<file path="src/rtl/output_vc_arbiter.sv">
`default_nettype none
// ============================================================================
// Module      : output_vc_arbiter
// Description : Per-output-port scheduler. Arbitrates 4 requesters onto one
//               output buffer, using two virtual channels (even/odd) selected
//               by the polarity bit. Each VC keeps its own round-robin pointer
//               and a FREE/RESERVED/OCCUPIED occupancy tracker.
// Revision    : 1.0 - initial release
// ============================================================================
module output_vc_arbiter #(
    parameter int TIMEOUT = 8,
    parameter int TMR_W   = 4
) (
    input  logic       clk,
    input  logic       reset,
    input  logic       polarity,
    input  logic [3:0] req_even,
    input  logic [3:0] req_odd,
    input  logic       buf_full_even,
    input  logic       buf_full_odd,
    output logic [3:0] grant,
    output logic       grant_vc,
    output logic       grant_valid,
    output logic [1:0] vc_busy,
    output logic       timeout_err
);

    typedef enum logic [1:0] {
        ST_FREE     = 2'd0,
        ST_RESERVED = 2'd1,
        ST_OCCUPIED = 2'd2
    } vc_state_t;

    localparam logic [TMR_W-1:0] C_TMR_LAST = TMR_W'(TIMEOUT - 1);
    localparam logic [TMR_W-1:0] C_TMR_ONE  = TMR_W'(1);

    // Per-VC state, indexed by VC number (0 = even, 1 = odd)
    logic [1:0]       ptr_q   [2];
    logic [1:0]       ptr_d   [2];
    vc_state_t        state_q [2];
    vc_state_t        state_d [2];
    logic [TMR_W-1:0] timer_q [2];
    logic [TMR_W-1:0] timer_d [2];

    logic [3:0] grant_q,       grant_d;
    logic       grant_vc_q,    grant_vc_d;
    logic       grant_valid_q, grant_valid_d;
    logic [1:0] vc_busy_q,     vc_busy_d;
    logic       timeout_err_q, timeout_err_d;

    // Arbitration working signals for the VC selected by polarity
    logic [1:0] w_buf_full;
    logic [3:0] w_req;
    logic       w_eligible;
    logic [1:0] w_pick;
    logic       w_found;
    logic [1:0] w_idx;

    assign w_buf_full = {buf_full_odd, buf_full_even};

    // Round-robin pick for the VC whose turn it is this cycle
    always_comb begin
        w_req      = polarity ? req_odd : req_even;
        w_eligible = (w_req != 4'b0000) &&
                     (state_q[polarity] == ST_FREE) &&
                     !w_buf_full[polarity];
        w_found    = 1'b0;
        w_pick     = 2'd0;
        w_idx      = 2'd0;
        for (int i = 0; i < 4; i++) begin
            w_idx = ptr_q[polarity] + 2'(i);
            if (!w_found && w_req[w_idx]) begin
                w_found = 1'b1;
                w_pick  = w_idx;
            end
        end
    end

    // Grant outputs; grant_vc keeps the VC of the last real grant
    always_comb begin
        grant_d       = 4'b0000;
        grant_valid_d = 1'b0;
        grant_vc_d    = grant_vc_q;
        if (w_eligible) begin
            grant_d         = 4'b0000;
            grant_d[w_pick] = 1'b1;
            grant_valid_d   = 1'b1;
            grant_vc_d      = polarity;
        end
    end

    // Occupancy tracking for both VCs, independent of polarity
    always_comb begin
        timeout_err_d = timeout_err_q;
        for (int v = 0; v < 2; v++) begin
            ptr_d[v]   = ptr_q[v];
            state_d[v] = state_q[v];
            timer_d[v] = timer_q[v];
            case (state_q[v])
                ST_FREE: begin
                    if (w_eligible && (polarity == 1'(v))) begin
                        state_d[v] = ST_RESERVED;
                        timer_d[v] = '0;
                        ptr_d[v]   = w_pick + 2'd1;
                    end else if (w_buf_full[v]) begin
                        // Buffer filled without a grant of ours; track it anyway
                        state_d[v] = ST_OCCUPIED;
                    end
                end
                ST_RESERVED: begin
                    if (w_buf_full[v]) begin
                        state_d[v] = ST_OCCUPIED;
                        timer_d[v] = '0;
                    end else if (timer_q[v] == C_TMR_LAST) begin
                        state_d[v]    = ST_FREE;
                        timer_d[v]    = '0;
                        timeout_err_d = 1'b1;
                    end else begin
                        timer_d[v] = timer_q[v] + C_TMR_ONE;
                    end
                end
                ST_OCCUPIED: begin
                    if (!w_buf_full[v]) begin
                        state_d[v] = ST_FREE;
                    end
                end
                default: begin
                    state_d[v] = ST_FREE;
                    timer_d[v] = '0;
                end
            endcase
            vc_busy_d[v] = (state_d[v] != ST_FREE);
        end
    end

    // State registers with synchronous reset
    always_ff @(posedge clk) begin
        if (reset) begin
            grant_q       <= 4'b0000;
            grant_vc_q    <= 1'b0;
            grant_valid_q <= 1'b0;
            vc_busy_q     <= 2'b00;
            timeout_err_q <= 1'b0;
            for (int v = 0; v < 2; v++) begin
                ptr_q[v]   <= 2'd0;
                state_q[v] <= ST_FREE;
                timer_q[v] <= '0;
            end
        end else begin
            grant_q       <= grant_d;
            grant_vc_q    <= grant_vc_d;
            grant_valid_q <= grant_valid_d;
            vc_busy_q     <= vc_busy_d;
            timeout_err_q <= timeout_err_d;
            for (int v = 0; v < 2; v++) begin
                ptr_q[v]   <= ptr_d[v];
                state_q[v] <= state_d[v];
                timer_q[v] <= timer_d[v];
            end
        end
    end

    assign grant       = grant_q;
    assign grant_vc    = grant_vc_q;
    assign grant_valid = grant_valid_q;
    assign vc_busy     = vc_busy_q;
    assign timeout_err = timeout_err_q;

    // The buffer controller relies on at most one requester being granted
    a_grant_onehot0 : assert property (@(posedge clk) $onehot0(grant_q));

endmodule
`default_nettype wire
</file>
<file path="config.mk">
export PLATFORM = asap7
export DESIGN_NAME = output_vc_arbiter
export DESIGN_NICKNAME = d
export VERILOG_FILES = /design/src/rtl/output_vc_arbiter.sv
export SDC_FILE = /design/constraint.sdc
export NUM_CORES = 1
export LEC_CHECK = 0
export ABC_AREA = 0
export BUFFER_PORTS_ARGS = -buffer_cell BUFx4_ASAP7_75t_R
export CORE_MARGIN = 2
export CORE_UTILIZATION = 52
export CORNER = TC
export CTS_BUF_LIST = BUFx2_ASAP7_75t_R
export CTS_CLUSTER_DIAMETER = 8
export DETAILED_ROUTE_END_ITERATION = 10
export GPL_TIMING_DRIVEN = 0
export PLACE_DENSITY = 0.78
export SLEW_MARGIN = 20
export SYNTH_ARGS = -nofsm -noshare
export SYNTH_HDL_FRONTEND = slang
export SYNTH_SLANG_ARGS = --single-unit
</file>
<file path="constraint.sdc">
# times in ps, capacitances in fF
create_clock -name clk -period 240 [get_ports clk]
set_input_delay 24 -clock clk [delete_from_list [all_inputs] [get_ports clk]]
set_output_delay 24 -clock clk [all_outputs]
set_load 2 [all_outputs]
</file>
* Word-level counts from Yosys, hierarchy flattened
Memory sizes are Yosys's and may differ from the RTL's. Cells that the tools add are included.
Storage, ports and cells: flip-flop bits (word level) 9, word-level logic and storage cells 120, memories 3, RAM bits 16, output and inout bits 9, bits of input ports 13
Memories:
- timer_q | depth 2, bits a word 4, read ports 2, clocked after Yosys merged registers in 0, write ports 2, line 42 | logic [TMR_W-1:0] timer_q [2];
- ptr_q | depth 2, bits a word 2, read ports 1, clocked after Yosys merged registers in 0, write ports 2, line 38 | logic [1:0] ptr_q [2];
- state_q | depth 2, bits a word 2, read ports 3, clocked after Yosys merged registers in 0, write ports 2, line 40 | vc_state_t state_q [2];
Operators by class: equality and inequality tests 10, add/subtract/negate cells 6, reductions and logical operators 21, multiplexer cells 60, $lt $le $gt $ge 7, bitwise operators 8
Operators with widths (count):
- two-way mux 2 bit | 22
- two-way mux 4 bit | 9
- case mux 4 bit (3 select lines) | 2
- two-way mux 1 bit | 20
- less-than comparator 2 x 3 -> 1 bit, second input constant | 5
- case mux 2 bit (3 select lines) | 2
- adder 4 x 1 -> 4 bit, second input constant | 2
- binary-select mux 1 bit (select 2 bit) | 4
- equality test 4 x 3 -> 1 bit, second input constant | 2
- logical AND 1 bit | 8
- zero test 2 bit | 3
- OR 1 bit | 6
- AND reduction 3 bit | 2
- adder 2 x 1 -> 2 bit, second input constant | 2
- adder 2 bit, second input constant | 2
- equality test 2 x 1 -> 1 bit, second input constant | 2
- equality test 2 bit, second input constant | 2
- zero test 1 bit | 4
- inequality test 2 bit, second input constant | 2
- nonzero test 2 bit | 2
- nonzero test 4 bit | 1
- demux 1 bit (select 2 bit) | 1
- greater-or-equal comparator 2 x 1 -> 1 bit, second input constant | 1
- less-than comparator 1 x 2 -> 1 bit, second input constant | 1
- other kinds (3) | 5

* Longest topological paths before layout
word-level depth 17, depth in mapped cells 8, gate-level depth less buffers 6

* Least setup slack after synthesis
No wires, ideal clock.
path type reg-to-reg, start point memory ptr_q[1][0], end point memory ptr_q[1][1], setup time 20.1 ps, cell stages (with the launch flop) 7, required time 219.9 ps, slack -4.5 ps, period minus slack after synthesis 244.5 ps, arrival 224.4 ps, path buffers 0, cells stage by stage DFFHQNx1 > AND2x2 > AO21x1 > AO221x1 > AOI22x1 > XNOR2x1 > OA211x2
RTL lines (line):
- start: declaration | 38

* Worst setup path after layout
start point memory ptr_q[1][0], end point register grant_q[3] (netlist: grant[3])
On the way: cells in the longest elaborated chain, start to end 17, elaborated cells on any way between the ends 30, those cells by class 3 x add/sub; 2 x order compare; 17 x mux; 7 x reduce/logical; 1 x memory
RTL lines:
- memory (2 x 2 bit) (*)
- parallel branches: the longest is 11 deep, another holds adder 2 x 1 -> 2 bit
- two-way mux 2 bit (*) | line 72 | if (!w_found && w_req[w_idx]) begin
- less-than comparator 2 x 3 -> 1 bit (not written as such) / greater-or-equal comparator 2 x 1 -> 1 bit (equally long branches) | line 86 | grant_d[w_pick] = 1'b1;
- logical AND 1 bit (not written as such) | line 86
- two-way mux 1 bit (not written as such) | line 86
- demux 1 bit (select 2 bit) (*) | line 86
- end signal: assignment | line 150 | grant_q <= grant_d;
- end: declaration | line 45 | logic [3:0] grant_q, grant_d;
Every way passes the cells marked *. The select of a mux whose other input is x is not followed. A chain may end at the register's enable or synchronous reset.

==> flow_summary.yaml <==
synth:
  netlist_instances: 146
  synth_seq_cells: 25
  synth-main-ff-cell: "DFFHQNx1"
  ys_types: 29
  synth_warnings: 1
  syn_area_per_cell_sq_um: 0.1231
  syn_nets: 159
  syn-cell-area_sq_um: 17.98
  synth-async-reset-ratio_pct: 0
  ys_seq_area_share_pct: 40.55
layout:
  finalNetCount: 191
  diodes: 0
  final_cell_area_sq_um: 22.15
  final_layout_size_suffix_gt1_share_pct: 35.59
  utilization_pct: 67.60
  area_growth_pct: 23.20
  final_cell_mix: "INVx1 (26), DFFHQNx1 (25), BUFx4 (20)"
  layout_commonest_cell: "INVx1"
clock_tree:
  tritoncts: "built"
  clk_pin_slew_ps: 44
  root_buffer: "BUFx2"
  clk_latency_ps: 52
  clk_path_buf_depth: 2
  cts_htree_levels: 1
  numCtsBuffers: 3
  clock-sinks: 25
global_route:
  grt_usage_pct: 3.903
  grt_max_degree: 16
  grt-ovfl-total: 0
  grt_pass1_wl_microns: 513
  grt_pass1_vias: 1241
critical_path:
  crit_family: "compound AO/OA/AOI/OAI gates"
  arrival_ps: 283
  crit_path_cell_trace: "AND2x2, AO21x2, AO21x1, AO32x1, INVx1, AND3x1"
  end_kind: "flop"
  critical_path_class: "reg2reg"
  worst_setup_path_start_kind: "flop"
  cp_data_required_time_ps: 284
  crit_path_max_incr_delay_ps: 62
  critPathMaxFanout: 4
  cp_slowest_cell: "DFFHQNx1"
  worst-path-buf-inv: 1
placed_design:
  dpl-instance-area_sq_um: 21.24
  post-dp-hpwl_microns: 241.5
  portBuffers: 20
  finalWeightedCongestion: 0.4807
die:
  fp.dieH_microns: 9.879
  start_util_pct: 54.87
  die_area_sq_um: 97.59
  die_x_microns: 9.879
  std_cell_rows: 21
  io_pins: 22
  core-area_sq_um: 32.76
detailed_routing:
  ant_nets: 0
  wire_per_inst_microns: 1.370
  drtPass1Iterations: 2
  wl_m2_microns: 114
  viasPerCell: 5.840
  drc: 0
  wl_m4_microns: 18
  wl_m3_microns: 148
  vias: 1279
  postRouteWirelength_microns: 300
  drt_iter0_drc: 13
timing:
  fin_hold_ws_ps: 2.118
  clock.fmax_mhz: 4179
  slew_viol_final: 0
  hold_viol_final: 0
  period_needed_ps: 239.3
  tightest_slew_ps: 57.05
  rsz0062_at_grt: "true"
  finalCritPeriodShare_pct: 99.71
  relSlewSlack_pct: 82.17
  fin_worst_skew_ps: 5.395
  finalSetupViolations: 0
pwr:
  power_density_nw_per_um2: 10920
  vdd_drop_max_v: 0.007365
  finalPower_mw: 0.2419
  p_leak_nw: 19.64
run:
  drv_cap: 0
status:
  status: "completed"
hold_path:
  hp-class: "in2reg"
==> kinds of logic (layout without fill, tap and decap cells) <==
logic type	count (synthesis)	count (layout)	share of synthesized area [%]
DFF	25	25	40.55
and+or+nand+nor	44	44	22.63
AOI/OAI and AO/OA	42	42	25.30
xor gates and xnor gates	2	2	1.946
buffers and inverters	33	64	9.570
==> synth_stat cells (3+ instances only) <==
cell	instances	area [sq um]
OR2x2	6	0.5249
NAND2x1	7	0.6124
AND2x2	6	0.5249
AO21x1	15	1.312
AOI21x1	9	1.050
OA211x2	5	0.5832
AND3x1	5	0.4374
OA21x2	6	0.6124
DFFHQNx1	25	7.290
NOR2x1	5	0.4374
OR3x1	8	0.6998
INVx1	26	1.137
BUFx2	3	0.2187
AO221x1	3	0.4374
==> registers in the layout, indices dropped and copies added (netlist names) <==
name / flops
grant: 4
grant_valid: 1
grant_vc: 1
ptr_q: 4
state_q: 4
timeout_err: 1
timer_q: 8
vc_busy: 2
==> layout make-up <==
type / instances / area (sq um)
Multi-Input combinational cell: 88 / 8.981
Timing Repair Buffer: 27 / 2.624
Buffer: 5 / 0.4520
Clock buffer: 3 / 0.2187
Clock inverter: 1 / 0.08748
Sequential cell: 25 / 7.290
Inverter: 28 / 1.268
Fill cell: 172 / 10.61
Tap cell: 42 / 1.225
==> per-stage QoR <==
stage | setup TNS (ps) | setup slack (ps) | std cells
6_report | 0 | 0.6848 | 219
5_1_grt | -15.91 | -5.391 | 219
4_1_cts | 0 | 0.2394 | 216
3_5_place_dp | -61.65 | -17.65 | 208
3_3_place_gp | -65.19 | -16.87 | 208
2_1_floorplan | -4.406 | -4.406 | 146
==> power breakdown <==
part | switching [mW] | total [mW] | internal (mW)
registers | 0.00282 | 0.132 | 0.129
logic | 0.0273 | 0.0565 | 0.0293
clock network | 0.0385 | 0.0536 | 0.0151
total | 0.0686 | 0.242 | 0.173
==> worst register-to-register path: stages, from the launching register on <==
cell and delay [ps]:
DFFHQNx1 62, AND2x2 24, AO21x2 30, AO21x1 23, AO32x1 42, INVx1 23, AND3x1 28
==> layer usage <==
layer  up-vias  part of all wire [%]  track usage [%]
M7           -                     0                0
M6           0                     0                0
M5           0                   6.0            2.001
M4          17                   6.0            1.352
M3          48                    49            8.144
M2         670                    38            7.477
M1         544                     -                -
==> worst paths after layout <==
kind | from | end | slack [ps] | depth (start not counted)
setup reg to reg | ptr_q[1][0]$_DFFE_PP_ | grant[3]$_SDFF_PP0_ | 0.7 | 6
setup / recovery | ptr_q[1][0]$_DFFE_PP_ | grant[3]$_SDFF_PP0_ | 0.7 | 6
hold reg to reg | timer_q[0][3]$_SDFFE_PP0P_ | timer_q[0][3]$_SDFFE_PP0P_ | 57 | 1
hold / removal | reset | state_q[0][0]$_SDFF_PP0_ | 2 | 3
==> timing repair <==
action | CTS | global route
gates resized for setup | 1 | 0
pin swaps | 3 | 5
hold endpoints to repair | 2 | 0
endpoints found under the setup margin | 3 | 7
hold buffers | 2 | 0
setup buffers | 2 | 3
No activity file was read; power rests on OpenSTA's default activity.
